This design was run with modified .lib files in place of the original ASAP7 PDK's. Gate delays, capacitances and power were changed (see the excerpt below), so these are not the results of the original ASAP7. The PDK's .lef, .gds and wire RC files are unchanged.

<file path="src/rtl/alu_pkg.sv">
// ---------------------------------------------------------------------------
// alu_pkg
// Opcodes shared by the ALU control decoder and the iterative execution unit.
// The execution FSM state type is also kept here so that the interface can
// carry it as a debug field.
// Contents:
//   ALU_* : 4-bit operation codes
//   state_e : IDLE / BUSY / DONE
//   is_shift_op / is_mul_op : opcode class helpers
// ---------------------------------------------------------------------------
package alu_pkg;

    localparam logic [3:0] ALU_AND = 4'b0000;
    localparam logic [3:0] ALU_OR  = 4'b0001;
    localparam logic [3:0] ALU_ADD = 4'b0010;
    localparam logic [3:0] ALU_XOR = 4'b0011;
    localparam logic [3:0] ALU_SUB = 4'b0110;
    localparam logic [3:0] ALU_SLT = 4'b0111;
    localparam logic [3:0] ALU_SLL = 4'b1000;
    localparam logic [3:0] ALU_SRL = 4'b1001;
    localparam logic [3:0] ALU_SRA = 4'b1010;
    localparam logic [3:0] ALU_MUL = 4'b1100;

    typedef enum logic [1:0] {
        IDLE = 2'd0,
        BUSY = 2'd1,
        DONE = 2'd2
    } state_e;

    function automatic logic is_shift_op(input logic [3:0] op);
        return (op == ALU_SLL) || (op == ALU_SRL) || (op == ALU_SRA);
    endfunction

    function automatic logic is_mul_op(input logic [3:0] op);
        return (op == ALU_MUL);
    endfunction

endpackage

</file>
<file path="src/rtl/iter_alu_exec_if.sv">
// ---------------------------------------------------------------------------
// iter_alu_exec_if
// Request/response bundle for the iterative ALU execution unit.
// Handshake: a request transfers on a rising edge where in_valid && in_ready;
// a result transfers on a rising edge where out_valid && out_ready. A valid
// is never withdrawn by the unit before its transfer (except by flush or
// reset), and in_ready is low whenever a request would not be taken.
// Signals:
//   in_valid/in_ready, aluoperation, a, b : request side
//   flush                                 : synchronous abort
//   out_valid/out_ready, result, zero     : response side
//   dbg_state                             : current FSM state (observation)
// Modports: master = requester/consumer, slave = execution unit.
// ---------------------------------------------------------------------------
interface iter_alu_exec_if #(
    parameter int WIDTH = 32
);
    import alu_pkg::*;

    logic             in_valid;
    logic             in_ready;
    logic [3:0]       aluoperation;
    logic [WIDTH-1:0] a;
    logic [WIDTH-1:0] b;
    logic             flush;
    logic             out_valid;
    logic             out_ready;
    logic [WIDTH-1:0] result;
    logic             zero;
    state_e           dbg_state;

    modport master (
        output in_valid, aluoperation, a, b, flush, out_ready,
        input  in_ready, out_valid, result, zero, dbg_state
    );

    modport slave (
        input  in_valid, aluoperation, a, b, flush, out_ready,
        output in_ready, out_valid, result, zero, dbg_state
    );

endinterface

</file>
<file path="src/rtl/alu_simple_comb.sv">
// ---------------------------------------------------------------------------
// alu_simple_comb
// Purely combinational evaluation of the single-cycle operations:
// AND, OR, XOR, ADD, SUB (modulo 2^WIDTH) and signed SLT. Any other opcode,
// including the iterative ones, yields 0.
// Ports:
//   i_op     : 4-bit operation code
//   i_a, i_b : operands
//   o_result : operation result
// ---------------------------------------------------------------------------
module alu_simple_comb
    import alu_pkg::*;
#(
    parameter int WIDTH = 32
) (
    input  logic [3:0]       i_op,
    input  logic [WIDTH-1:0] i_a,
    input  logic [WIDTH-1:0] i_b,
    output logic [WIDTH-1:0] o_result
);

    logic w_lt;

    assign w_lt = ($signed(i_a) < $signed(i_b));

    always_comb begin
        o_result = '0;
        case (i_op)
            ALU_AND: o_result = i_a & i_b;
            ALU_OR:  o_result = i_a | i_b;
            ALU_XOR: o_result = i_a ^ i_b;
            ALU_ADD: o_result = i_a + i_b;
            ALU_SUB: o_result = i_a - i_b;
            ALU_SLT: o_result = {{(WIDTH-1){1'b0}}, w_lt};
            default: o_result = '0;
        endcase
    end

endmodule

</file>
<file path="src/rtl/iter_alu_exec.sv">
// ---------------------------------------------------------------------------
// iter_alu_exec
// Execution unit for the multi-cycle datapath. Simple ops finish in one
// cycle; shifts step one bit per cycle and MUL runs a shift-add loop over
// WIDTH cycles. Result and zero are registered and held until consumed.
// Ports:
//   clk   : clock, rising edge
//   reset : asynchronous active-high reset
//   bus   : iter_alu_exec_if.slave (request, response, flush, debug state)
// ---------------------------------------------------------------------------
module iter_alu_exec
    import alu_pkg::*;
#(
    parameter int WIDTH = 32
) (
    input  logic             clk,
    input  logic             reset,
    iter_alu_exec_if.slave   bus
);

    localparam int SHW = $clog2(WIDTH);
    // One extra bit so the counter can hold WIDTH for the multiply loop.
    localparam int CW  = SHW + 1;

    state_e           r_state,  w_state_nxt;
    logic [WIDTH-1:0] r_acc,    w_acc_nxt;
    logic [WIDTH-1:0] r_mcand,  w_mcand_nxt;
    logic [WIDTH-1:0] r_mplier, w_mplier_nxt;
    logic [CW-1:0]    r_cnt,    w_cnt_nxt;
    logic [3:0]       r_op,     w_op_nxt;
    logic [WIDTH-1:0] r_result, w_result_nxt;
    logic             r_zero,   w_zero_nxt;

    logic [WIDTH-1:0] w_simple;
    logic [WIDTH-1:0] w_step;
    logic [SHW-1:0]   w_shamt;

    alu_simple_comb #(.WIDTH(WIDTH)) u_simple (
        .i_op     (bus.aluoperation),
        .i_a      (bus.a),
        .i_b      (bus.b),
        .o_result (w_simple)
    );

    assign w_shamt = bus.b[SHW-1:0];

    // One iteration of the in-flight operation applied to the accumulator.
    always_comb begin
        w_step = r_acc;
        case (r_op)
            ALU_SLL: w_step = {r_acc[WIDTH-2:0], 1'b0};
            ALU_SRL: w_step = {1'b0, r_acc[WIDTH-1:1]};
            ALU_SRA: w_step = {r_acc[WIDTH-1], r_acc[WIDTH-1:1]};
            ALU_MUL: w_step = r_mplier[0] ? (r_acc + r_mcand) : r_acc;
            default: w_step = r_acc;
        endcase
    end

    always_comb begin
        w_state_nxt  = r_state;
        w_acc_nxt    = r_acc;
        w_mcand_nxt  = r_mcand;
        w_mplier_nxt = r_mplier;
        w_cnt_nxt    = r_cnt;
        w_op_nxt     = r_op;
        w_result_nxt = r_result;
        w_zero_nxt   = r_zero;

        if (bus.flush) begin
            // Abort: drop whatever is in flight, keep the last result.
            w_state_nxt = IDLE;
        end else begin
            case (r_state)
                IDLE: begin
                    if (bus.in_valid) begin
                        w_op_nxt = bus.aluoperation;
                        if (is_shift_op(bus.aluoperation)) begin
                            w_acc_nxt = bus.a;
                            w_cnt_nxt = {1'b0, w_shamt};
                            if (w_shamt == '0) begin
                                w_result_nxt = bus.a;
                                w_zero_nxt   = (bus.a == '0);
                                w_state_nxt  = DONE;
                            end else begin
                                w_state_nxt  = BUSY;
                            end
                        end else if (is_mul_op(bus.aluoperation)) begin
                            w_acc_nxt    = '0;
                            w_mcand_nxt  = bus.a;
                            w_mplier_nxt = bus.b;
                            w_cnt_nxt    = CW'(WIDTH);
                            w_state_nxt  = BUSY;
                        end else begin
                            w_result_nxt = w_simple;
                            w_zero_nxt   = (w_simple == '0);
                            w_state_nxt  = DONE;
                        end
                    end
                end
                BUSY: begin
                    w_acc_nxt = w_step;
                    w_cnt_nxt = r_cnt - 1'b1;
                    if (is_mul_op(r_op)) begin
                        w_mcand_nxt  = {r_mcand[WIDTH-2:0], 1'b0};
                        w_mplier_nxt = {1'b0, r_mplier[WIDTH-1:1]};
                    end
                    // Last iteration: publish the post-step accumulator.
                    if (r_cnt == CW'(1)) begin
                        w_result_nxt = w_step;
                        w_zero_nxt   = (w_step == '0);
                        w_state_nxt  = DONE;
                    end
                end
                DONE: begin
                    if (bus.out_ready) begin
                        w_state_nxt = IDLE;
                    end
                end
                default: w_state_nxt = IDLE;
            endcase
        end
    end

    always_ff @(posedge clk or posedge reset) begin
        if (reset) begin
            r_state  <= IDLE;
            r_acc    <= '0;
            r_mcand  <= '0;
            r_mplier <= '0;
            r_cnt    <= '0;
            r_op     <= '0;
            r_result <= '0;
            r_zero   <= 1'b0;
        end else begin
            r_state  <= w_state_nxt;
            r_acc    <= w_acc_nxt;
            r_mcand  <= w_mcand_nxt;
            r_mplier <= w_mplier_nxt;
            r_cnt    <= w_cnt_nxt;
            r_op     <= w_op_nxt;
            r_result <= w_result_nxt;
            r_zero   <= w_zero_nxt;
        end
    end

    // in_ready drops during flush so that a visible handshake always means
    // an accepted request.
    assign bus.in_ready  = (r_state == IDLE) && !bus.flush;
    assign bus.out_valid = (r_state == DONE);
    assign bus.result    = r_result;
    assign bus.zero      = r_zero;
    assign bus.dbg_state = r_state;

endmodule
</file>
<file path="src/flat_wrapper.sv">
// flat-port wrapper written by rule: the top's interface ports become plain ports
module iter_alu_exec_flat import alu_pkg::*;
#(
    parameter int WIDTH = 32
)
  (clk, reset, bus_in_valid, bus_aluoperation, bus_a, bus_b, bus_flush, bus_out_ready, bus_in_ready, bus_out_valid, bus_result, bus_zero, bus_dbg_state);
  iter_alu_exec_if #(.WIDTH(WIDTH)) bus_i ();
  input  logic clk;
  input  logic reset;
  input wire logic [$bits(bus_i.in_valid)-1:0] bus_in_valid;
  input wire logic [$bits(bus_i.aluoperation)-1:0] bus_aluoperation;
  input wire logic [$bits(bus_i.a)-1:0] bus_a;
  input wire logic [$bits(bus_i.b)-1:0] bus_b;
  input wire logic [$bits(bus_i.flush)-1:0] bus_flush;
  input wire logic [$bits(bus_i.out_ready)-1:0] bus_out_ready;
  output wire logic [$bits(bus_i.in_ready)-1:0] bus_in_ready;
  output wire logic [$bits(bus_i.out_valid)-1:0] bus_out_valid;
  output wire logic [$bits(bus_i.result)-1:0] bus_result;
  output wire logic [$bits(bus_i.zero)-1:0] bus_zero;
  output wire logic [$bits(bus_i.dbg_state)-1:0] bus_dbg_state;
  assign bus_i.in_valid = bus_in_valid;
  assign bus_i.aluoperation = bus_aluoperation;
  assign bus_i.a = bus_a;
  assign bus_i.b = bus_b;
  assign bus_i.flush = bus_flush;
  assign bus_i.out_ready = bus_out_ready;
  assign bus_in_ready = bus_i.in_ready;
  assign bus_out_valid = bus_i.out_valid;
  assign bus_result = bus_i.result;
  assign bus_zero = bus_i.zero;
  assign bus_dbg_state = bus_i.dbg_state;
  iter_alu_exec #(.WIDTH(WIDTH)) u_core (.clk(clk), .reset(reset), .bus(bus_i));
endmodule
</file>
<file path="config.mk">
export PLATFORM = asap7
export DESIGN_NAME = iter_alu_exec_flat
export DESIGN_NICKNAME = d
export VERILOG_FILES = /design/src/rtl/alu_pkg.sv /design/src/rtl/iter_alu_exec_if.sv /design/src/rtl/alu_simple_comb.sv /design/src/rtl/iter_alu_exec.sv /design/src/flat_wrapper.sv
export SDC_FILE = /design/constraint.sdc
export NUM_CORES = 1
export LEC_CHECK = 0
export ABC_AREA = 1
export BC_NLDM_LIB_FILES = /design/modified/asap7sc7p5t_AO_RVT_FF_nldm_211120.lib /design/modified/asap7sc7p5t_INVBUF_RVT_FF_nldm_220122.lib /design/modified/asap7sc7p5t_OA_RVT_FF_nldm_211120.lib /design/modified/asap7sc7p5t_SIMPLE_RVT_FF_nldm_211120.lib /design/modified/asap7sc7p5t_SEQ_RVT_FF_nldm_220123.lib
export BUFFER_PORTS_ARGS = -buffer_cell BUFx2_ASAP7_75t_R
export CELL_PAD_IN_SITES_DETAIL_PLACEMENT = 1
export CELL_PAD_IN_SITES_GLOBAL_PLACEMENT = 1
export CORE_UTILIZATION = 50
export CORNER = BC
export DETAILED_ROUTE_END_ITERATION = 7
export HOLD_SLACK_MARGIN = 2.0
export PLACE_DENSITY = 0.83
export REMOVE_ABC_BUFFERS = 1
export SYNTH_ARGS = -nofsm -noshare
export SYNTH_HDL_FRONTEND = slang
export SYNTH_SLANG_ARGS = --single-unit
export TNS_END_PERCENT = 20
</file>
<file path="constraint.sdc">
# times in ps, capacitances in fF
create_clock -name clk -period 490 [get_ports clk]
set_input_delay 0 -clock clk [delete_from_list [all_inputs] [get_ports clk]]
set_output_delay 0 -clock clk [all_outputs]
set_load 2 [all_outputs]
</file>
<file path="asap7_excerpts/config.mk">
# From asap7/config.mk (excerpt)
# A value set with ?= is a default, which the design's own settings replace.
export DONT_USE_CELLS          = *x1p*_ASAP7* *xp*_ASAP7*
export DONT_USE_CELLS          += SDF* ICG*
export IO_PLACER_H             ?= M4
export IO_PLACER_V             ?= M5
export MIN_ROUTING_LAYER       ?= M2
export MIN_CLK_ROUTING_LAYER   ?= M4
export MAX_ROUTING_LAYER       ?= M7
</file>
<file path="asap7_excerpts/tech.lef">
# From asap7/lef/asap7_tech_1x_201209.lef (excerpt)
LAYER M1
  TYPE ROUTING ;
  DIRECTION VERTICAL ;
  PITCH 0.036 ;
  WIDTH 0.018 ;
END M1
LAYER M2
  TYPE ROUTING ;
  DIRECTION HORIZONTAL ;
  WIDTH 0.018 ;
  PITCH 0.045 0.036 ;
END M2
LAYER M3
  TYPE ROUTING ;
  DIRECTION VERTICAL ;
  PITCH 0.036 ;
  WIDTH 0.018 ;
END M3
LAYER M4
  TYPE ROUTING ;
  DIRECTION HORIZONTAL ;
  PITCH 0.048 ;
  WIDTH 0.024 ;
END M4
LAYER M5
  TYPE ROUTING ;
  DIRECTION VERTICAL ;
  PITCH 0.048 ;
  WIDTH 0.024 ;
END M5
LAYER M6
  TYPE ROUTING ;
  DIRECTION HORIZONTAL ;
  PITCH 0.064 ;
  WIDTH 0.032 ;
END M6
LAYER M7
  TYPE ROUTING ;
  DIRECTION VERTICAL ;
  PITCH 0.064 ;
  WIDTH 0.032 ;
  TYPE ROUTING ;
  DIRECTION VERTICAL ;
END M7
# From asap7/lef/asap7sc7p5t_28_R_1x_220121a.lef (excerpt)
SITE asap7sc7p5t
  CLASS CORE ;
  SIZE 0.054 BY 0.270 ;
END asap7sc7p5t
</file>
<file path="asap7_excerpts/setRC.tcl">
# From asap7/setRC.tcl (excerpt)
# Resistance in kohm and capacitance in fF, per um of wire. Final timing uses extracted values instead.
set_layer_rc -layer M2 -resistance 4.62311E-02 -capacitance 1.84542E-01
set_layer_rc -layer M3 -resistance 3.63251E-02 -capacitance 1.53955E-01
set_layer_rc -layer M4 -resistance 2.03083E-02 -capacitance 1.89434E-01
set_layer_rc -layer M5 -resistance 1.93005E-02 -capacitance 1.71593E-01
set_layer_rc -layer M6 -resistance 1.18619E-02 -capacitance 1.76146E-01
set_layer_rc -layer M7 -resistance 1.25311E-02 -capacitance 1.47030E-01
set_wire_rc -signal -resistance 3.23151E-02 -capacitance 1.73323E-01
set_wire_rc -clock -resistance 5.13971E-02 -capacitance 1.44549E-01
</file>
<file path="asap7_excerpts/modified/cells.lib">
/* Modified .lib (not the original ASAP7 values) */
/* Excerpt of the modified library that the flow read. Cells: for some kinds of gate, the type with
   the most total area after synthesis (run 1). Some cells of the worst setup path after synthesis
   (run 1) are included. Some of that path's arcs have their delay table, with only the index points
   near the path's slews and loads. Where several tables fit an arc's edges, the slowest sets its
   delay; tables that set no delay on this path are left out. Further tables are examples, with
   their first few index points only. Units and nominal conditions, the same in each file, are given
   once. Everything else is left out. */
/* /design/modified/asap7sc7p5t_AO_RVT_FF_nldm_211120.lib (modified) */
library (asap7sc7p5t_AO_RVT_FF_nldm_211120) {
  delay_model : table_lookup;
  capacitive_load_unit (1,ff);
  leakage_power_unit : "1pW";
  time_unit : "1ps";
  voltage_unit : "1V";
  nom_voltage : 0.77;
  lu_table_template (delay_template_7x7_x1) {
    variable_1 : input_net_transition;
    variable_2 : total_output_net_capacitance;
  }
  cell (AO21x1_ASAP7_75t_R) {
    area : 0.08748;
    leakage_power () {
      value : 54.9501;
    }
    pin (Y) {
      direction : output;
      function : "(A1 * A2) + (B)";
    }
    pin (A1) {
      direction : input;
      capacitance : 0.626208;
    }
    pin (A2) {
      direction : input;
      capacitance : 0.640515;
    }
    pin (B) {
      direction : input;
      capacitance : 0.640808;
    }
  }
  cell (AOI21x1_ASAP7_75t_R) {
    area : 0.11664;
    pin (Y) {
      direction : output;
      function : "(!A1 * !B) + (!A2 * !B)";
      timing () {
        related_pin : "A2";
        timing_sense : negative_unate;
        timing_type : combinational;
        cell_rise (delay_template_7x7_x1) {
          index_1 ("5, 10, 20");
          index_2 ("0.36, 0.72, 1.44");
          values ( \
            "6.75142, 7.72747, 9.6267", \
            "7.92086, 8.95097, 10.8761", \
            "9.58283, 10.7962, 13.0204" \
          );
        }
      }
    }
    pin (A1) {
      direction : input;
      capacitance : 1.25219;
    }
    pin (A2) {
      direction : input;
      capacitance : 1.10067;
    }
    pin (B) {
      direction : input;
      capacitance : 1.25404;
    }
  }
}
/* /design/modified/asap7sc7p5t_INVBUF_RVT_FF_nldm_220122.lib (modified) */
library (asap7sc7p5t_INVBUF_RVT_FF_nldm_211120) {
  lu_table_template (delay_template_7x7_x1) {
    variable_1 : input_net_transition;
    variable_2 : total_output_net_capacitance;
  }
  cell (BUFx2_ASAP7_75t_R) {
    area : 0.0729;
    leakage_power () {
      value : 68.7131;
    }
    pin (Y) {
      direction : output;
      function : "A";
      timing () {
        related_pin : "A";
        timing_sense : positive_unate;
        timing_type : combinational;
        cell_rise (delay_template_7x7_x1) {
          index_1 ("5, 10");
          index_2 ("2.88, 5.76, 11.52");
          values ( \
            "13.1768, 16.7448, 23.496", \
            "14.5133, 18.0834, 24.8334" \
          );
        }
      }
    }
    pin (A) {
      direction : input;
      capacitance : 0.507797;
    }
  }
  cell (INVx1_ASAP7_75t_R) {
    area : 0.04374;
    leakage_power () {
      value : 29.3546;
    }
    pin (Y) {
      direction : output;
      function : "!A";
      timing () {
        related_pin : "A";
        timing_sense : negative_unate;
        timing_type : combinational;
        cell_rise (delay_template_7x7_x1) {
          index_1 ("10, 20, 40, 80");
          index_2 ("0.72, 1.44, 2.88");
          values ( \
            "9.52282, 12.6323, 18.127", \
            "12.5083, 16.6386, 23.147", \
            "16.6789, 22.1561, 30.8746", \
            "22.4178, 29.9379, 41.5598" \
          );
        }
      }
    }
    pin (A) {
      direction : input;
      capacitance : 0.731576;
    }
  }
}
/* /design/modified/asap7sc7p5t_OA_RVT_FF_nldm_211120.lib (modified) */
library (asap7sc7p5t_OA_RVT_FF_nldm_211120) {
  lu_table_template (delay_template_7x7_x1) {
    variable_1 : input_net_transition;
    variable_2 : total_output_net_capacitance;
  }
  power_lut_template (power_template_7x7_x1) {
    variable_1 : input_transition_time;
    variable_2 : total_output_net_capacitance;
  }
  cell (OAI21x1_ASAP7_75t_R) {
    area : 0.11664;
    leakage_power () {
      value : 50.366;
    }
    pin (Y) {
      direction : output;
      function : "(!A1 * !A2) + (!B)";
      timing () {
        related_pin : "A2";
        timing_sense : negative_unate;
        timing_type : combinational;
        cell_fall (delay_template_7x7_x1) {
          index_1 ("10, 20");
          index_2 ("0.72, 1.44");
          values ( \
            "5.56151, 6.81208", \
            "6.60879, 8.02182" \
          );
        }
      }
      internal_power () {
        related_pin : "B";
        when : "(!A1 * A2)";
        rise_power (power_template_7x7_x1) {
          index_1 ("5, 10, 20");
          index_2 ("0.72, 1.44");
          values ( \
            "0.430398, 0.43872", \
            "0.420427, 0.425449", \
            "0.420546, 0.424357" \
          );
        }
      }
    }
    pin (A1) {
      direction : input;
      capacitance : 1.07811;
    }
    pin (A2) {
      direction : input;
      capacitance : 0.93866;
    }
    pin (B) {
      direction : input;
      capacitance : 1.19963;
    }
  }
}
/* /design/modified/asap7sc7p5t_SIMPLE_RVT_FF_nldm_211120.lib (modified) */
library (asap7sc7p5t_SIMPLE_RVT_FF_nldm_250407) {
  lu_table_template (delay_template_7x7) {
    variable_1 : input_net_transition;
    variable_2 : total_output_net_capacitance;
  }
  power_lut_template (power_template_7x7) {
    variable_1 : input_transition_time;
    variable_2 : total_output_net_capacitance;
  }
  cell (AND2x2_ASAP7_75t_R) {
    area : 0.08748;
    cell_leakage_power : 91.3895;
    leakage_power () {
      value : 91.3895;
    }
    pin (Y) {
      direction : output;
      function : "(A * B)";
    }
    pin (A) {
      direction : input;
      capacitance : 0.559872;
    }
    pin (B) {
      direction : input;
      capacitance : 0.571241;
    }
  }
  cell (AND3x1_ASAP7_75t_R) {
    area : 0.08748;
    pin (Y) {
      direction : output;
      function : "(A * B * C)";
      timing () {
        related_pin : "C";
        timing_sense : positive_unate;
        timing_type : combinational;
        cell_rise (delay_template_7x7) {
          index_1 ("10, 20, 40, 80");
          index_2 ("0.72, 1.44");
          values ( \
            "19.7624, 22.6488", \
            "21.0929, 23.9889", \
            "23.01, 25.9869", \
            "25.979, 29.0336" \
          );
        }
      }
    }
    pin (A) {
      direction : input;
      capacitance : 0.646789;
    }
    pin (B) {
      direction : input;
      capacitance : 0.606323;
    }
    pin (C) {
      direction : input;
      capacitance : 0.638963;
    }
  }
  cell (FAx1_ASAP7_75t_R) {
    area : 0.20412;
    cell_leakage_power : 88.7123;
    leakage_power () {
      value : 88.7123;
    }
    pin (CON) {
      direction : output;
      function : "(!A * !B) + (!A * !CI) + (!B * !CI)";
      timing () {
        related_pin : "CI";
        timing_sense : negative_unate;
        timing_type : combinational;
        when : "(!A * B)";
        cell_rise (delay_template_7x7) {
          index_1 ("10, 20");
          index_2 ("0.72, 1.44, 2.88");
          values ( \
            "15.0492, 18.9956, 26.6974", \
            "18.1617, 22.0904, 29.8003" \
          );
        }
      }
    }
    pin (SN) {
      direction : output;
      function : "(A * B * !CI) + (A * !B * CI) + (!A * B * CI) + (!A * !B * !CI)";
    }
    pin (A) {
      direction : input;
      capacitance : 1.87982;
    }
    pin (B) {
      direction : input;
      capacitance : 2.06262;
    }
    pin (CI) {
      direction : input;
      capacitance : 1.51919;
    }
  }
  cell (NAND2x1_ASAP7_75t_R) {
    area : 0.08748;
    cell_leakage_power : 52.5764;
    leakage_power () {
      value : 52.5764;
    }
    pin (Y) {
      direction : output;
      function : "(!A) + (!B)";
    }
    pin (A) {
      direction : input;
      capacitance : 1.18688;
    }
    pin (B) {
      direction : input;
      capacitance : 1.1886;
    }
  }
  cell (NAND2x2_ASAP7_75t_R) {
    area : 0.1458;
    pin (Y) {
      direction : output;
      function : "(!A) + (!B)";
      timing () {
        related_pin : "A";
        timing_sense : negative_unate;
        timing_type : combinational;
        cell_rise (delay_template_7x7) {
          index_1 ("20, 40, 80");
          index_2 ("2.88, 5.76");
          values ( \
            "17.4393, 22.3326", \
            "23.2076, 29.5885", \
            "31.5943, 39.9826" \
          );
        }
      }
    }
    pin (A) {
      direction : input;
      capacitance : 2.309;
    }
    pin (B) {
      direction : input;
      capacitance : 2.44394;
    }
  }
  cell (NOR2x1_ASAP7_75t_R) {
    area : 0.08748;
    cell_leakage_power : 32.111;
    leakage_power () {
      value : 32.111;
    }
    pin (Y) {
      direction : output;
      function : "(!A * !B)";
      timing () {
        related_pin : "A";
        timing_sense : negative_unate;
        timing_type : combinational;
        cell_fall (delay_template_7x7) {
          index_1 ("10, 20, 40, 80");
          index_2 ("2.88, 5.76");
          values ( \
            "18.8246, 28.116", \
            "23.1309, 32.4793", \
            "29.9298, 41.0555", \
            "39.0413, 53.6381" \
          );
        }
      }
      internal_power () {
        related_pin : "B";
        rise_power (power_template_7x7) {
          index_1 ("5, 10, 20");
          index_2 ("0.72, 1.44");
          values ( \
            "0.745955, 0.763194", \
            "0.726788, 0.741084", \
            "0.723401, 0.730655" \
          );
        }
      }
    }
    pin (A) {
      direction : input;
      capacitance : 1.13302;
    }
    pin (B) {
      direction : input;
      capacitance : 1.14836;
    }
  }
  cell (OR2x2_ASAP7_75t_R) {
    area : 0.08748;
    cell_leakage_power : 93.9831;
    leakage_power () {
      value : 93.9831;
    }
    pin (Y) {
      direction : output;
      function : "(A) + (B)";
      timing () {
        related_pin : "A";
        timing_sense : positive_unate;
        timing_type : combinational;
        cell_rise (delay_template_7x7) {
          index_1 ("5, 10, 20");
          index_2 ("1.44, 2.88");
          values ( \
            "13.8552, 16.1398", \
            "15.3691, 17.6478", \
            "18.2223, 20.5009" \
          );
        }
      }
    }
    pin (A) {
      direction : input;
      capacitance : 0.614307;
    }
    pin (B) {
      direction : input;
      capacitance : 0.612085;
    }
  }
  cell (TIEHIx1_ASAP7_75t_R) {
    area : 0.04374;
    cell_leakage_power : 0.596744;
    leakage_power () {
      value : 0.596744;
    }
    pin (H) {
      direction : output;
      function : "1";
    }
  }
  cell (XNOR2x2_ASAP7_75t_R) {
    area : 0.16038;
    pin (Y) {
      direction : output;
      function : "(A * B) + (!A * !B)";
      timing () {
        related_pin : "A";
        timing_sense : negative_unate;
        timing_type : combinational;
        when : "!B";
        cell_fall (delay_template_7x7) {
          index_1 ("5, 10, 20");
          index_2 ("5.76, 11.52, 23.04");
          values ( \
            "28.7232, 35.5075, 48.1238", \
            "30.0551, 36.8397, 49.4564", \
            "32.242, 39.0201, 51.6392" \
          );
        }
      }
    }
    pin (A) {
      direction : input;
      capacitance : 1.26622;
    }
    pin (B) {
      direction : input;
      capacitance : 1.18678;
    }
  }
  cell (XOR2x2_ASAP7_75t_R) {
    area : 0.16038;
    cell_leakage_power : 152.988;
    leakage_power () {
      value : 152.988;
    }
    pin (Y) {
      direction : output;
      function : "(A * !B) + (!A * B)";
    }
    pin (A) {
      direction : input;
      capacitance : 1.16512;
    }
    pin (B) {
      direction : input;
      capacitance : 1.26564;
    }
  }
}
/* /design/modified/asap7sc7p5t_SEQ_RVT_FF_nldm_220123.lib (modified) */
library (asap7sc7p5t_SEQ_RVT_FF_nldm_220123) {
  lu_table_template (delay_template_7x7) {
    variable_1 : input_net_transition;
    variable_2 : total_output_net_capacitance;
  }
  power_lut_template (passive_power_template_7x1) {
    variable_1 : input_transition_time;
  }
  cell (DFFASRHQNx1_ASAP7_75t_R) {
    area : 0.37908;
    leakage_power () {
      value : 192.578;
    }
    pin (QN) {
      direction : output;
      function : "IQN";
      timing () {
        related_pin : "CLK";
        timing_sense : non_unate;
        timing_type : rising_edge;
        cell_rise (delay_template_7x7) {
          index_1 ("5, 10");
          index_2 ("0.72, 1.44");
          values ( \
            "44.7021, 48.9757", \
            "46.5354, 50.8212" \
          );
        }
      }
    }
    pin (CLK) {
      direction : input;
      capacitance : 0.513215;
      internal_power () {
        when : "(!D * !RESETN * !SETN * !QN)";
        rise_power (passive_power_template_7x1) {
          index_1 ("5, 10");
          values ( \
            "0.26091, 0.257135" \
          );
        }
      }
    }
    pin (D) {
      direction : input;
      capacitance : 0.635898;
    }
    pin (RESETN) {
      direction : input;
      capacitance : 0.818967;
    }
    pin (SETN) {
      direction : input;
      capacitance : 1.18775;
    }
    ff (IQN,IQNN) {
      clear : "!SETN";
      clocked_on : "CLK";
      next_state : "!D";
      preset : "!RESETN";
    }
  }
}
</file>
(results with the modified .lib)
After elaboration in Yosys (flattened, before gate mapping):

Index checks and enable logic that the tools add are counted.

* add/subtract/negate cells: 4
* $lt $le $gt $ge: 1
* muxes and demuxes: 41
* reductions and logical operators: 16
* bitwise logic cells: 4
* equality and inequality tests: 27

Operator list (count)
* $mux 32: 17
* $pmux 32 s2: 4
* $pmux 32 s6: 1
* $pmux 32 s4: 1
* $logic_not 32->1: 3
* $add 32x32->32: 2
* $and 32x32->32: 1
* $eq 4x4->1 const B: 8
* $lt 32x32->1: 1
* $or 32x32->32: 1
* $sub 32x32->32: 1
* $xor 32x32->32: 1
* $mux 6: 3
* $mux 2: 7
* $pmux 6 s2: 1
* $reduce_and 6->1: 2
* $ne 3x3->1 const B: 3
* $eq 4x2->1 const B: 2
* $eq 4x3->1 const B: 2
* $eq 6x1->1 const B: 1
* $ne 2x1->1 const B: 3
* $ne 3x2->1 const B: 2
* $pmux 2 s3: 1
* $reduce_and 3->1: 2
* 17 further kinds: 23

* flip-flop bits (word level): 141
* bits of input ports: 73
* output and inout port bits: 37
* logic and storage cells: 101

Logic depth before layout (Yosys ltp):

Gate-level depths: netlist (run 1).

* depth after elaboration: 7
* gate-level depth with buffers: 25
* gate-level depth less buffers: 24

By module:

Synthesis (run 1) repeated with hierarchy kept, for this count alone.

* cell total of the unflattened synthesis: 2394
* area total of the unflattened synthesis: 276.306 um^2

By module, submodules not included
* iter_alu_exec: cells an instance 1425, area an instance 176.637 um^2, times used 1
* alu_simple_comb: cells an instance 969, area an instance 99.669 um^2, times used 1

Least setup slack after synthesis (run 1):

No wires, ideal clock.

* path kind: input to register
* start: input port bus_b[8]
* end: register u_core.r_zero, in the netlist u_core.bus.zero
* path slack: 130.0 ps
* stages on the path: 24
* arrival: 352.9 ps
* required time: 482.9 ps
* cells stage by stage: BUFx2 XNOR2x2 NAND2x2 NOR2x1 INVx1 AOI21x1 OAI21x1 OAI21x1 INVx1 OA211x2 OAI22x1 FAx1 AND3x1 AO22x1 INVx1 OAI21x1 NOR2x1 NAND2x1 NOR3x1 AND3x2 NAND3x1 OAI21x1 AOI21x1 OAI21x1

* cells in the longest elaborated chain, start to end: 7
* elaborated cells between the ends (all ways): 12

Ends and longest elaborated chain
* start: declaration: line flat_wrapper.sv:13 `input wire logic [$bits(bus_i.b)-1:0] bus_b;`
* $sub 32x32->32, or another cell as far along: line alu_simple_comb.sv:33 `ALU_SUB: o_result = i_a - i_b;`
* $pmux 32 s6 (*): line alu_simple_comb.sv:28 `case (i_op)`
* $logic_not 32->1 (*): line iter_alu_exec.sv:95 `w_zero_nxt = (w_simple == '0);`
* $mux 1 (*): line iter_alu_exec.sv:87 `end else if (is_mul_op(bus.aluoperation)) begin`
* $mux 1 (*): line iter_alu_exec.sv:77 `if (is_shift_op(bus.aluoperation)) begin`
* $mux 1 (*): line iter_alu_exec.sv:75 `if (bus.in_valid) begin`
* $pmux 1 s2 (*): line iter_alu_exec.sv:73 `case (r_state)`
* end signal: assignment: line iter_alu_exec.sv:142 `r_zero <= w_zero_nxt;`
* end: declaration: line iter_alu_exec.sv:32 `logic r_zero, w_zero_nxt;`

Mark *: on every way between the ends. The rest lies on a longest branch, timed or not. The select of a mux whose other input is x is not followed.
A chain may end at the register's enable or synchronous reset.

Final worst setup path (run 1):

* start: register u_core.r_state[1], in the netlist u_core.bus.dbg_state[1]
* end: register u_core.r_acc[19]

* cells in the longest elaborated chain, start to end: 3
* elaborated cells between the ends (all ways): 7

Ends and longest elaborated chain
* start: declaration: line iter_alu_exec.sv:25 `state_e r_state, w_state_nxt;`
* start signal: assignment: line iter_alu_exec.sv:135 `r_state <= w_state_nxt;`
* $logic_not 2->1 or $eq 2x1->1 (tied branches): line iter_alu_exec.sv:73
* $ne 3x1->1 (no source line), or another cell as far along
* $reduce_and 4->1 (no source line)
* end signal: assignment: line iter_alu_exec.sv:136 `r_acc <= w_acc_nxt;`
* end: declaration: line iter_alu_exec.sv:26 `logic [WIDTH-1:0] r_acc, w_acc_nxt;`

Parallel ways exist; a longest one is shown, timed or not.

Use of the excerpt's cells after synthesis (run 1):

Cells by type
* DFFASRHQNx1: count 141, area 53.450 um^2
* OAI21x1: count 286, area 33.359 um^2
* NOR2x1: count 289, area 25.282 um^2
* NAND2x1: count 266, area 23.270 um^2
* AO21x1: count 208, area 18.196 um^2
* AOI21x1: count 139, area 16.213 um^2
* XOR2x2: count 99, area 15.878 um^2
* INVx1: count 271, area 11.854 um^2
* BUFx2: count 129, area 9.404 um^2
* XNOR2x2: count 42, area 6.736 um^2
* AND2x2: count 76, area 6.648 um^2
* OR2x2: count 42, area 3.674 um^2
* NAND2x2: count 19, area 2.770 um^2
* AND3x1: count 14, area 1.225 um^2
* FAx1: count 4, area 0.816 um^2
* TIEHIx1: count 1, area 0.044 um^2
* other types (32): count 456, area 53.829 um^2
* all cells: count 2482, area 282.648 um^2

Slew, load and delay along the worst setup path after synthesis (run 1):

No wires, ideal clock.

* path kind: input to register
* input arrival: 0.0 ps

Arc by arc
* BUFx2: pins A -> Y, transitions rise -> rise, input slew 0.0 ps, load capacitance 5.88 fF, cell delay 15.5 ps
* XNOR2x2: pins A -> Y, transitions rise -> fall, input slew 17.7 ps, load capacitance 7.20 fF, cell delay 33.4 ps
* NAND2x2: pins A -> Y, transitions fall -> rise, input slew 20.7 ps, load capacitance 3.32 fF, cell delay 18.4 ps
* NOR2x1: pins A -> Y, transitions rise -> fall, input slew 21.2 ps, load capacitance 3.17 fF, cell delay 24.5 ps
* INVx1: pins A -> Y, transitions fall -> rise, input slew 30.5 ps, load capacitance 2.33 fF, cell delay 24.3 ps
* AOI21x1: pins B -> Y, transitions rise -> fall, input slew 30.4 ps, load capacitance 1.48 fF, cell delay 12.1 ps
* OAI21x1: pins A2 -> Y, transitions fall -> rise, input slew 15.2 ps, load capacitance 2.18 fF, cell delay 10.9 ps
* OAI21x1: pins A1 -> Y, transitions rise -> fall, input slew 17.1 ps, load capacitance 1.90 fF, cell delay 8.0 ps
* INVx1: pins A -> Y, transitions fall -> rise, input slew 10.7 ps, load capacitance 0.47 fF, cell delay 8.6 ps
* OA211x2: pins A1 -> Y, transitions rise -> rise, input slew 9.3 ps, load capacitance 1.03 fF, cell delay 15.6 ps
* OAI22x1: pins A1 -> Y, transitions rise -> fall, input slew 7.1 ps, load capacitance 1.52 fF, cell delay 7.6 ps
* FAx1: pins CI -> CON, transitions fall -> rise, input slew 13.3 ps, load capacitance 0.64 fF, cell delay 15.6 ps
* AND3x1: pins C -> Y, transitions rise -> rise, input slew 25.5 ps, load capacitance 0.45 fF, cell delay 20.5 ps
* AO22x1: pins A2 -> Y, transitions rise -> rise, input slew 8.7 ps, load capacitance 0.73 fF, cell delay 17.4 ps
* INVx1: pins A -> Y, transitions rise -> fall, input slew 9.5 ps, load capacitance 1.20 fF, cell delay 10.3 ps
* OAI21x1: pins B -> Y, transitions fall -> rise, input slew 12.2 ps, load capacitance 2.34 fF, cell delay 7.1 ps
* NOR2x1: pins B -> Y, transitions rise -> fall, input slew 16.3 ps, load capacitance 1.15 fF, cell delay 13.2 ps
* NAND2x1: pins A -> Y, transitions fall -> rise, input slew 17.4 ps, load capacitance 1.35 fF, cell delay 16.2 ps
* NOR3x1: pins C -> Y, transitions rise -> fall, input slew 18.3 ps, load capacitance 0.60 fF, cell delay 17.9 ps
* AND3x2: pins B -> Y, transitions fall -> fall, input slew 18.8 ps, load capacitance 1.41 fF, cell delay 18.8 ps
* NAND3x1: pins C -> Y, transitions fall -> rise, input slew 7.4 ps, load capacitance 0.94 fF, cell delay 14.6 ps
* OAI21x1: pins A2 -> Y, transitions rise -> fall, input slew 18.7 ps, load capacitance 1.10 fF, cell delay 7.2 ps
* AOI21x1: pins A2 -> Y, transitions fall -> rise, input slew 8.9 ps, load capacitance 0.94 fF, cell delay 9.3 ps
* OAI21x1: pins A2 -> Y, transitions rise -> fall, input slew 14.4 ps, load capacitance 0.63 fF, cell delay 5.9 ps

* arrival: 352.9 ps
* required time: 482.9 ps
* path slack: 130.0 ps

(results with the modified .lib)
==> metrics.md, run 1 <==
| Metric | Value |
|---|---|
| Post-synthesis cell type count | `48` |
| Die Area | `around 660 µm²` |
| Lkg Pwr | `0.138 µW` |
| Setup TNS Final | `0 ps` |
| CTS tree | `done` |
| WL final | `~8600 µm` |
| Relative slew slack | `0.187` |
| Crit-path cells | `BUFx3 -> INVx1 -> NOR2x1 -> BUFx3 -> INVx3 -> BUFx6f -> NAND2x1 -> OA22x2 -> NOR2x1 -> AO21x1` |
| Largest net degree at the start of global routing | `63` |
| Setup violations, final | `0` |
| Worst path slowest cell | `NAND2x1` |
| CP bufs+invs | `5` |
| Max Fclk | `2.17 GHz` |
| Post-synth top area cell | `DFFASRHQNx1` |
| Clock Power Share | `0.158` |
| Startpoint Class | `flip-flop` |
| Crit path depth | `10` |
| Worst Hold Depth | `6` |
| CP delay by family, top | `buffers and inverters` |
| Min Tclk post-route | `461 ps` |
| Mean Syn Cell Area | `around 0.11 µm²` |
| Vias/cell | `8.16` |
| CTS sink cnt | `141` |
| Worst-path clk slew | `9 ps` |
| Port Buffers | `roughly 110` |
| Comb pwr share | `0.631` |
| Cell Int Power | `1830 µW` |
| Latest clock arrival within the worst-skew pair | `55 ps` |
| Tot Pwr | `3420 µW` |
| Setup CP Type | `reg2reg` |
| HP Class | `in2reg` |
| Layout area overhead | `9.16%` |
| Syn Std Cell Area | `283 µm²` |
| Core Area | `roughly 560 µm²` |
| #FFs+latches synth | `141` |
| Initial Util | `0.508` |
| Worst Tran Pin Value | `260 ps` |
| CTS Root Cell | `BUFx8` |
| Ys async rst share | `1.00` |
| # resized after CTS | `0` |
| Hold Violations, Final | `0` |
| Pre-antenna DRT Iters | `4` |
| Die Ht | `25.8 µm` |
| Count of boundary I/O pins | `110` |
| Routability Congestion | `0.664` |
| Most frequent cells in the layout | `289 x NOR2x1, 286 x OAI21x1, 267 x INVx1, 266 x NAND2x1, 253 x BUFx2` |
| Post-DRT Antenna Nets | `0` |
| Top cells by area, synth | `DFFASRHQNx1 19%, OAI21x1 12%, OA21x2 9.0%` |
| DR iter-0 viols | `372` |
| Wl on M2 | `2850 µm` |
| Status | `finished clean` |
| M3 WL | `about 4500 µm` |
| WHS Endpoint | `u_core.bus.dbg_state[0]` |
| P per Cell Area | `11,100 mW/mm²` |
| Vias | `24,100` |
| Req. time, crit path | `532 ps` |
| Hold path start | `bus_flush` |
| Sw Share | `0.464` |
| CTS HTree Levels | `4` |
| Post-synth top flop | `DFFASRHQNx1` |
| # rows | `87` |
| Cells on worst reg2reg path | `10` |
| Yosys warns | `1` |
| Worst r2r src | `u_core.bus.dbg_state[1]` |
| DR WL/cell | `2.91 µm` |
| Switching power total | `~1600 µW` |
| Post-synthesis sequential area ratio | `0.189` |
| Commonest non-fill, non-tap cell in the layout | `NOR2x1` |
| Reg power frac | `0.211` |
| Gr ovfl total | `0` |
| Layout Skew | `between 7 and 8 ps` |
| Global-route wire length before repair | `around 13,000 µm` |
| Uppermost routed layer | `M6` |
| Share of cells above drive strength 1 | `0.330` |
| Worst-path fanout max | `a little under 60` |
| Gate Count Post-Synth | `2,482` |
| Final std cells w/o fill | `between 2,000 and 3,000` |
| RSZ-0062 raised after global routing | `no` |
| Final period utilization | `0.942` |
| Worst flop-to-flop path endpoint | `u_core.r_acc[19]` |
| Slew Limit Fails | `0` |
| DRC | `0` |
| Die W | `approximately 26 µm` |
| M4 WL | `1020 µm` |
| Cell count after placement | `about 2,800` |
| Arr. time, crit path | `504 ps` |
| Cts bufs inserted | `17` |
| Share of the synthesized area in the top cell type | `0.189` |
| Ant. Diodes | `0` |
| GRT Overall Usage | `0.154` |
| Post-DP HPWL | `6720 µm` |
| Vias in the first global route | `about 22,000` |
| CTS max path bufs | `2` |
| Largest stage delay, worst path | `61 ps` |
| Reg2Reg Setup Slack | `29 ps` |
| Fin nets | `2,844` |
| CP endpoint kind | `flip-flop` |
| Max VDD drop | `3590 µV` |
| Hold slack | `5.54 ps` |
| Max cap viols | `0` |
[worst max path at each step]
stage,from,endpoint,slack (ps)
global route,u_core.bus.dbg_state[1],u_core.r_mcand[18],38
detailed placement,bus_b[9],u_core.bus.zero,92
CTS,u_core.bus.dbg_state[1],u_core.bus.result[12],88
global placement,bus_b[9],u_core.bus.zero,95
floorplan,u_core.bus.dbg_state[1],u_core.bus.result[8],-712
finish,u_core.bus.dbg_state[1],u_core.r_acc[19],29
[power by group through the flow]
| stage | Sequential, µW | Clock (µW) | Combinational (µW) |
|---|---|---|---|
| global placement | 718 | 0 | 2070 |
| detailed placement | 722 | 0 | 2100 |
| finish | 722 | 538 | 2160 |
| global route | 732 | 556 | 2230 |
| CTS | 719 | 540 | 2140 |
| floorplan | 707 | 0 | 1840 |
[metal layers]
layer | up-vias | track usage
M7 | - | 0
M6 | 0 | 0
M5 | 4 | 0.0298
M4 | 186 | 0.0394
M3 | 1729 | 0.338
M2 | 13500 | 0.337
M1 | 8686 | -
[Yosys cell counts (76+ instances only)]
cell type,number
AO21x1,208
INVx1,271
OA21x2,248
AND2x2,76
OAI21x1,286
NOR2x1,289
DFFASRHQNx1,141
NAND2x1,266
XOR2x2,99
BUFx2,129
AOI21x1,139
[area by class of cell]
type / instances / area, µm²
clock buffers: 19 / 5.54
clock inverters: 13 / 1.04
fillers: 4327 / 248
inverters: 282 / 12.7
multi-input cells: 1905 / 204
flip-flops and latches: 141 / 53.5
well taps: 174 / 5.07
tie cells: 141 / 6.17
repair buffers: 279 / 20.9
[worst reg2reg max path, stage by stage, from the launching register on]
cell	delay, ps
DFFASRHQNx1	46
BUFx3	27
INVx1	40
NOR2x1	18
BUFx3	36
INVx3	62
BUFx6f	28
NAND2x1	137
OA22x2	25
NOR2x1	10
AO21x1	22
[cell families (layout without fill, tap and decap cells)]
kind of cell | Yosys count | in the layout | synth area share
buffers and inverters | 435 | 593 | 0.0901
other | 1 | 141 | 0.000155
xor gates and xnor gates | 141 | 141 | 0.0800
and+or+nand+nor | 749 | 749 | 0.241
adders and majority gates | 6 | 6 | 0.00382
DFF | 141 | 141 | 0.189
AOI/OAI and AO/OA | 1009 | 1009 | 0.395
[what timing repair did]
action | 4_1_cts | 5_1_grt
hold buffers | 143 | 1
setup buffers | 0 | 0
hold endpoints to repair | 97 | 3
[registers in the layout, indices dropped and copies added (netlist names)]
signal / cells
u_core.r_op: 4
u_core.r_mplier: 32
u_core.r_acc: 32
u_core.r_mcand: 32
u_core.bus.result: 32
u_core.bus.zero: 1
u_core.r_cnt: 6
u_core.bus.dbg_state: 2
[metrics by stage]
stage	instance area [µm²]	setup WS, ps	util
finish	309	28.6	0.554
global route	309	38.5	0.554
CTS	308	88.0	0.554
detailed placement	291	91.7	0.523
global placement	291	95.1	0.523
floorplan	276	-712	-
Power figures use the tool's default switching activity.
==> inputs of run 2 (changes only) <==
--- a/config.mk
+++ b/config.mk
@@ -15,6 +15,7 @@
 export DETAILED_ROUTE_END_ITERATION = 7
 export HOLD_SLACK_MARGIN = 2.0
 export PLACE_DENSITY = 0.83
+export RECOVER_POWER = 25
 export REMOVE_ABC_BUFFERS = 1
 export SYNTH_ARGS = -nofsm -noshare
 export SYNTH_HDL_FRONTEND = slang
(results with the modified .lib)
==> run 2 against run 1 <==
Final area about the same. Sequential cell count is the same. Clock-buffer cell count did not move. Cell count unchanged. First-iteration DRC count unchanged. Combinational power about the same. Wire length unchanged. Clock power about the same. Non-clock buffer count unchanged. Die area unchanged. Worst setup slack unchanged.
==> metrics.md, run 2 (synthesis results as in run 1) <==
| Metric | Value |
|---|---|
| Req. time, crit path | `532 ps (about the same)` |
| Worst-path clk slew | `9 ps (about the same)` |
| Max VDD drop | `3590 µV (about the same)` |
| Vias | `24,100 (unchanged)` |
| CP endpoint kind | `flip-flop` |
| Fin nets | `2,844 (unchanged)` |
| Reg2Reg Setup Slack | `29 ps (about the same)` |
| Ant. Diodes | `0 (unchanged)` |
| Hold Violations, Final | `0 (unchanged)` |
| CTS HTree Levels | `4 (unchanged)` |
| Max cap viols | `0 (unchanged)` |
| Status | `finished clean` |
| Largest stage delay, worst path | `61 ps (about the same)` |
| # rows | `87 (unchanged)` |
| DR iter-0 viols | `372 (unchanged)` |
| Placed cell areas | `291 µm² (unchanged)` |
| Most frequent cells in the layout | `289 x NOR2x1, 286 x OAI21x1, 268 x INVx1, 266 x NAND2x1, 255 x BUFx2` |
| Core Area | `557 µm² (unchanged)` |
| Lkg Pwr | `0.138 µW (about the same)` |
| CTS max path bufs | `2 (unchanged)` |
| Worst Tran Pin Value | `260 ps (unchanged)` |
| HP Class | `in2reg` |
| Cells on worst reg2reg path | `10 (unchanged)` |
| Layout Skew | `7.83 ps (-0.000290 ps)` |
| Min Tclk post-route | `461 ps (unchanged)` |
| Worst-path fanout max | `58 (unchanged)` |
| CTS tree | `done` |
| GRT Overall Usage | `0.154 (unchanged)` |
| Latest clock arrival within the worst-skew pair | `55 ps (about the same)` |
| Die W | `25.8 µm (unchanged)` |
| Gr ovfl total | `0 (unchanged)` |
| Crit path depth | `10 (unchanged)` |
| Worst path slowest cell | `NAND2x1` |
| CP bufs+invs | `5 (unchanged)` |
| Startpoint Class | `flip-flop` |
| Commonest non-fill, non-tap cell in the layout | `NOR2x1` |
| Port Buffers | `109 (unchanged)` |
| Vias in the first global route | `22,100 (unchanged)` |
| Initial Util | `0.508 (unchanged)` |
| Slew Limit Fails | `0 (unchanged)` |
| Layout area overhead | `9.14% (about the same)` |
| Relative slew slack | `0.187 (unchanged)` |
| Share of cells above drive strength 1 | `0.329 (-0.000360)` |
| Count of boundary I/O pins | `110 (unchanged)` |
| Cts bufs inserted | `17 (unchanged)` |
| Vias/cell | `8.16 (unchanged)` |
| Final period utilization | `0.942 (unchanged)` |
| CTS Root Cell | `BUFx8` |
| Finished Cell Area | `308 µm² (about the same)` |
| Setup TNS Final | `0 ps (unchanged)` |
| Post CTS Setup Buffer Count | `0 (unchanged)` |
| Post-DP HPWL | `6720 µm (unchanged)` |
| P per Cell Area | `11,100 mW/mm² (about the same)` |
| Setup violations, final | `0 (unchanged)` |
| Worst Hold Depth | `6 (unchanged)` |
| RSZ-0062 raised after global routing | `no` |
| DR WL/cell | `2.91 µm (unchanged)` |
| Global-route wire length before repair | `12,800 µm (unchanged)` |
| Die Area | `664 µm² (unchanged)` |
| CTS sink cnt | `141 (unchanged)` |
| DRC | `0 (unchanged)` |
| Die Ht | `25.8 µm (unchanged)` |
| Pre-antenna DRT Iters | `4 (unchanged)` |
| Max Fclk | `2.17 GHz (unchanged)` |
| WL final | `8610 µm (unchanged)` |
| Largest net degree at the start of global routing | `63 (unchanged)` |
| CP delay by family, top | `buffers and inverters` |
| Post-DRT Antenna Nets | `0 (unchanged)` |
| Crit-path cells | `BUFx3 -> INVx1 -> NOR2x1 -> BUFx3 -> INVx3 -> BUFx6f -> NAND2x1 -> OA22x2 -> NOR2x1 -> AO21x1` |
| Routability Congestion | `0.664 (unchanged)` |
| Setup CP Type | `reg2reg` |
| Fillcell total | `4,329 (+0.046%)` |
| Arr. time, crit path | `504 ps (about the same)` |
run 2: worst paths after layout:
| kind | start | endpoint |
|---|---|---|
| max | u_core.bus.dbg_state[1] | u_core.r_acc[19] |
| min in group asynchronous | reset | u_core.r_mcand[4] |
| min | bus_flush | u_core.bus.dbg_state[0] |
| min reg2reg | u_core.r_cnt[4] | u_core.r_cnt[4] |
| max reg2reg | u_core.bus.dbg_state[1] | u_core.r_acc[19] |
| max in group asynchronous | reset | u_core.r_mplier[26] |
run 2: timing repair:
item / in CTS / in global routing
resized for setup: 0 / 0
hold buffers: 143 / 1
endpoints found under the hold margin: 97 / 3
run 2: metal layers:
layer,vias to the layer above,global-route usage,wire (µm),part of all wire
M5,4,0.0298,229,0.027
M7,-,0,0,0
M3,1729,0.338,4500,0.52
M4,186,0.0394,1020,0.12
M6,0,0,2,0.00023
M2,13500,0.337,2850,0.33
M1,8686,-,-,-
run 2: worst reg2reg max path, stage delays in order, from the launching register on:
cell and delay [ps]:
DFFASRHQNx1 46, BUFx3 27, INVx1 40, NOR2x1 18, BUFx3 36, INVx3 62, BUFx6f 28, NAND2x1 137
OA22x2 25, NOR2x1 10, AO21x1 22
run 2: power by group:
group | internal, µW | switching (µW) | total, µW
sequential | 503 | 219 | 722
clock | 312 | 227 | 538
combinational | 1020 | 1140 | 2160
run 2: layout make-up:
type	count	area, µm²	area share
multi-input cells	1905	204	0.660
flip-flops and latches	141	53.5	0.173
repair buffers	279	20.9	0.0676
inverters	282	12.6	0.0410
tie cells	141	6.17	0.0200
clock buffers	19	5.54	0.0180
well taps	174	5.07	0.0164
clock inverters	13	1.04	0.00336
run 2: stage by stage:
step / util / setup WS [ps] / power (µW) / cells / hold WS [ps]
finish: 0.554 / 28.6 / 3420 / 2954 / 5.54
global route: 0.554 / 38.5 / 3520 / 2954 / 2.89
CTS: 0.554 / 88.0 / 3400 / 2953 / 2.13
detailed placement: 0.523 / 91.7 / 2820 / 2778 / 18.0
global placement: 0.523 / 95.1 / 2790 / 2778 / 17.8
floorplan: - / -712 / 2550 / 2469 / -0.231
==> inputs of run 3 (changes only) <==
--- a/config.mk
+++ b/config.mk
@@ -8,15 +8,14 @@
 export ABC_AREA = 1
 export BC_NLDM_LIB_FILES = /design/modified/asap7sc7p5t_AO_RVT_FF_nldm_211120.lib /design/modified/asap7sc7p5t_INVBUF_RVT_FF_nldm_220122.lib /design/modified/asap7sc7p5t_OA_RVT_FF_nldm_211120.lib /design/modified/asap7sc7p5t_SIMPLE_RVT_FF_nldm_211120.lib /design/modified/asap7sc7p5t_SEQ_RVT_FF_nldm_220123.lib
 export BUFFER_PORTS_ARGS = -buffer_cell BUFx2_ASAP7_75t_R
-export CELL_PAD_IN_SITES_DETAIL_PLACEMENT = 1
-export CELL_PAD_IN_SITES_GLOBAL_PLACEMENT = 1
-export CORE_UTILIZATION = 50
+export CORE_UTILIZATION = 55
 export CORNER = BC
 export DETAILED_ROUTE_END_ITERATION = 7
 export HOLD_SLACK_MARGIN = 2.0
-export PLACE_DENSITY = 0.83
+export PLACE_DENSITY = 0.74
 export RECOVER_POWER = 25
 export REMOVE_ABC_BUFFERS = 1
+export SKIP_CTS_REPAIR_TIMING = 1
 export SYNTH_ARGS = -nofsm -noshare
 export SYNTH_HDL_FRONTEND = slang
 export SYNTH_SLANG_ARGS = --single-unit
(results with the modified .lib)
==> run 3 against run 2 <==
Utilization is 5.3 points higher. Clock power increased by 2%. Wire length is 10% lower. Worst hold slack got worse by 5.0 ps. Fmax increased by 17%. Non-clock buffer count decreased by 10. Sequential power about the same. Largest power group unchanged.
==> metrics.md, run 3 (synthesis results as in run 1) <==
| Metric | Value |
|---|---|
| Layout area overhead | `8.98%` |
| Die Ht | `24.7 µm (-4.3%)` |
| CTS HTree Levels | `4 (unchanged)` |
| Cts bufs inserted | `17 (unchanged)` |
| Vias | `23,700 (-1.7%)` |
| Wl on M2 | `2510 µm (-12%)` |
| DR iter-0 viols | `480 (+29%)` |
| CTS tree | `done` |
| Most frequent cells in the layout | `289 x NOR2x1, 286 x OAI21x1, 268 x INVx1, 266 x NAND2x1, 248 x OA21x2` |
| Count of boundary I/O pins | `110 (unchanged)` |
| Max Fclk | `2.54 GHz (+17%)` |
| Largest net degree at the start of global routing | `114 (+81%)` |
| Pre-antenna DRT Iters | `4 (unchanged)` |
| Initial Util | `0.557 (+0.0499)` |
| Layout Skew | `6.87 ps (-0.956 ps)` |
| Final period utilization | `0.803 (-0.138)` |
| Worst-path fanout max | `6 (-90%)` |
| P per Cell Area | `11,000 mW/mm² (-0.30%)` |
| Fin nets | `2,834 (-0.35%)` |
| Setup TNS Final | `0 ps (unchanged)` |
| Vias in the first global route | `20,700 (-6.4%)` |
| Hold path start | `bus_a[19]` |
| Arr. time, crit path | `426 ps (-78 ps)` |
| Status | `finished clean` |
| Worst Tran Pin Value | `217 ps (-43.3 ps)` |
| Max VDD drop | `5220 µV (+46%)` |
| Core Area | `507 µm² (-8.9%)` |
| Global-route wire length before repair | `11,400 µm (-11%)` |
| HP Class | `in2reg` |
| CTS max path bufs | `2 (unchanged)` |
| Relative slew slack | `0.323 (+0.135)` |
| Share of cells above drive strength 1 | `0.327 (-0.00242)` |
| Worst r2r src | `u_core.r_acc[1]` |
| Req. time, crit path | `522 ps (-10 ps)` |
| Tot Pwr | `3400 µW (-0.45%)` |
| WL final | `7750 µm (-10%)` |
| Lkg Pwr | `0.137 µW (-0.27%)` |
| Cell count after placement | `2,768 (-0.36%)` |
| Final std cells w/o fill | `2,936 (-0.61%)` |
| M3 WL | `3910 µm (-13%)` |
| CTS Root Cell | `BUFx8` |
| Worst-path clk slew | `9 ps (about the same)` |
| CTS sink cnt | `141 (unchanged)` |
| Finished Core Util | `0.607 (+0.0535)` |
| Commonest non-fill, non-tap cell in the layout | `NOR2x1` |
| Placed cell areas | `291 µm² (-0.14%)` |
| Min Tclk post-route | `394 ps (-67.7 ps)` |
| Setup violations, final | `0 (unchanged)` |
| Finished Cell Area | `308 µm² (-0.15%)` |
| DR WL/cell | `2.64 µm (-9.4%)` |
| CP endpoint kind | `flip-flop` |
| Ant. Diodes | `0 (unchanged)` |
| Max cap viols | `0 (unchanged)` |
| Die W | `24.7 µm (-4.3%)` |
| Die Area | `609 µm² (-8.4%)` |
| Vias/cell | `8.07 (-1.1%)` |
| DRC | `0 (unchanged)` |
| M4 WL | `1040 µm (+2.0%)` |
| Startpoint Class | `flip-flop` |
| Crit path launch | `u_core.r_acc[1]` |
| Latest clock arrival within the worst-skew pair | `55 ps (about the same)` |
| Gr ovfl total | `0 (unchanged)` |
| GRT Overall Usage | `0.150 (-0.00450)` |
| Post-DP HPWL | `6150 µm (-8.4%)` |
| Slew Limit Fails | `0 (unchanged)` |
| Hold Violations, Final | `0 (unchanged)` |
| RSZ-0062 raised after global routing | `no` |
| Port Buffers | `109 (unchanged)` |
| Routability Congestion | `0.685 (+3.2%)` |
| Post-DRT Antenna Nets | `0 (unchanged)` |
| Setup CP Type | `reg2reg` |
| # rows | `83 (-4.6%)` |
[run 3: cell count changes in the layout (fill, tap and decap cells not counted), sizes merged]
cell,delta
INV,-1
CKINVDC,+2
BUF,-11
[run 3: worst paths after layout]
kind	end	slack, ps	cells past startpoint
worst max-delay path	u_core.bus.zero	96	17
max in group asynchronous	u_core.r_mplier[22]	400	6
worst max register to register	u_core.bus.zero	96	17
worst min register to register	u_core.r_cnt[4]	42	1
min in group asynchronous	u_core.r_mcand[6]	10	6
worst min-delay path	u_core.bus.result[19]	0.5	5
[run 3: where the power goes]
part           switching [µW]  leakage, µW  internal, µW  total (µW)
Combinational            1120        0.116          1010        2140
Sequential                216       0.0161           503         720
Clock                     235      0.00518           312         547
[run 3: critical path, cell delays in order, from the launching register on]
cell and delay [ps]:
DFFASRHQNx1 73, INVx1 43, FAx1 40, INVx1 23, NAND2x1 11, OAI21x1 11, AOI21x1 17, OAI21x1 17
INVx1 14, OAI21x1 8, OAI21x1 5, OA21x2 16, OAI21x1 9, OAI21x1 7, OR4x2 37, NOR3x2 17
AOI21x1 10, OAI21x1 10
[run 3: area by class of cell]
type	instances	area (µm²)
inverter	282	12.6
fill	2706	199
sequential	141	53.5
tap	166	4.84
tie	141	6.17
clock inverter	14	1.69
multi-input combinational	1905	204
timing repair buffer	269	20.1
clock buffer	18	5.41
[run 3: metal layers]
metal / vias to the layer above / GRT usage / share of wire
M5: 12 / 0.0396 / 0.035
M4: 231 / 0.0441 / 0.13
M2: 13000 / 0.331 / 0.32
M7: - / 0.00147 / 0.0012
M1: 8665 / - / -
M6: 4 / 0 / 0.00090
M3: 1803 / 0.313 / 0.50
[run 3: stage by stage]
step                      worst slack (ps)  hold WS, ps
after global placement                97.2         17.2
after CTS                             94.1        -43.8
after floorplan                       -712       -0.231
after global routing                  82.6         1.85
after detailed placement              96.5         17.5
final                                 96.3        0.529
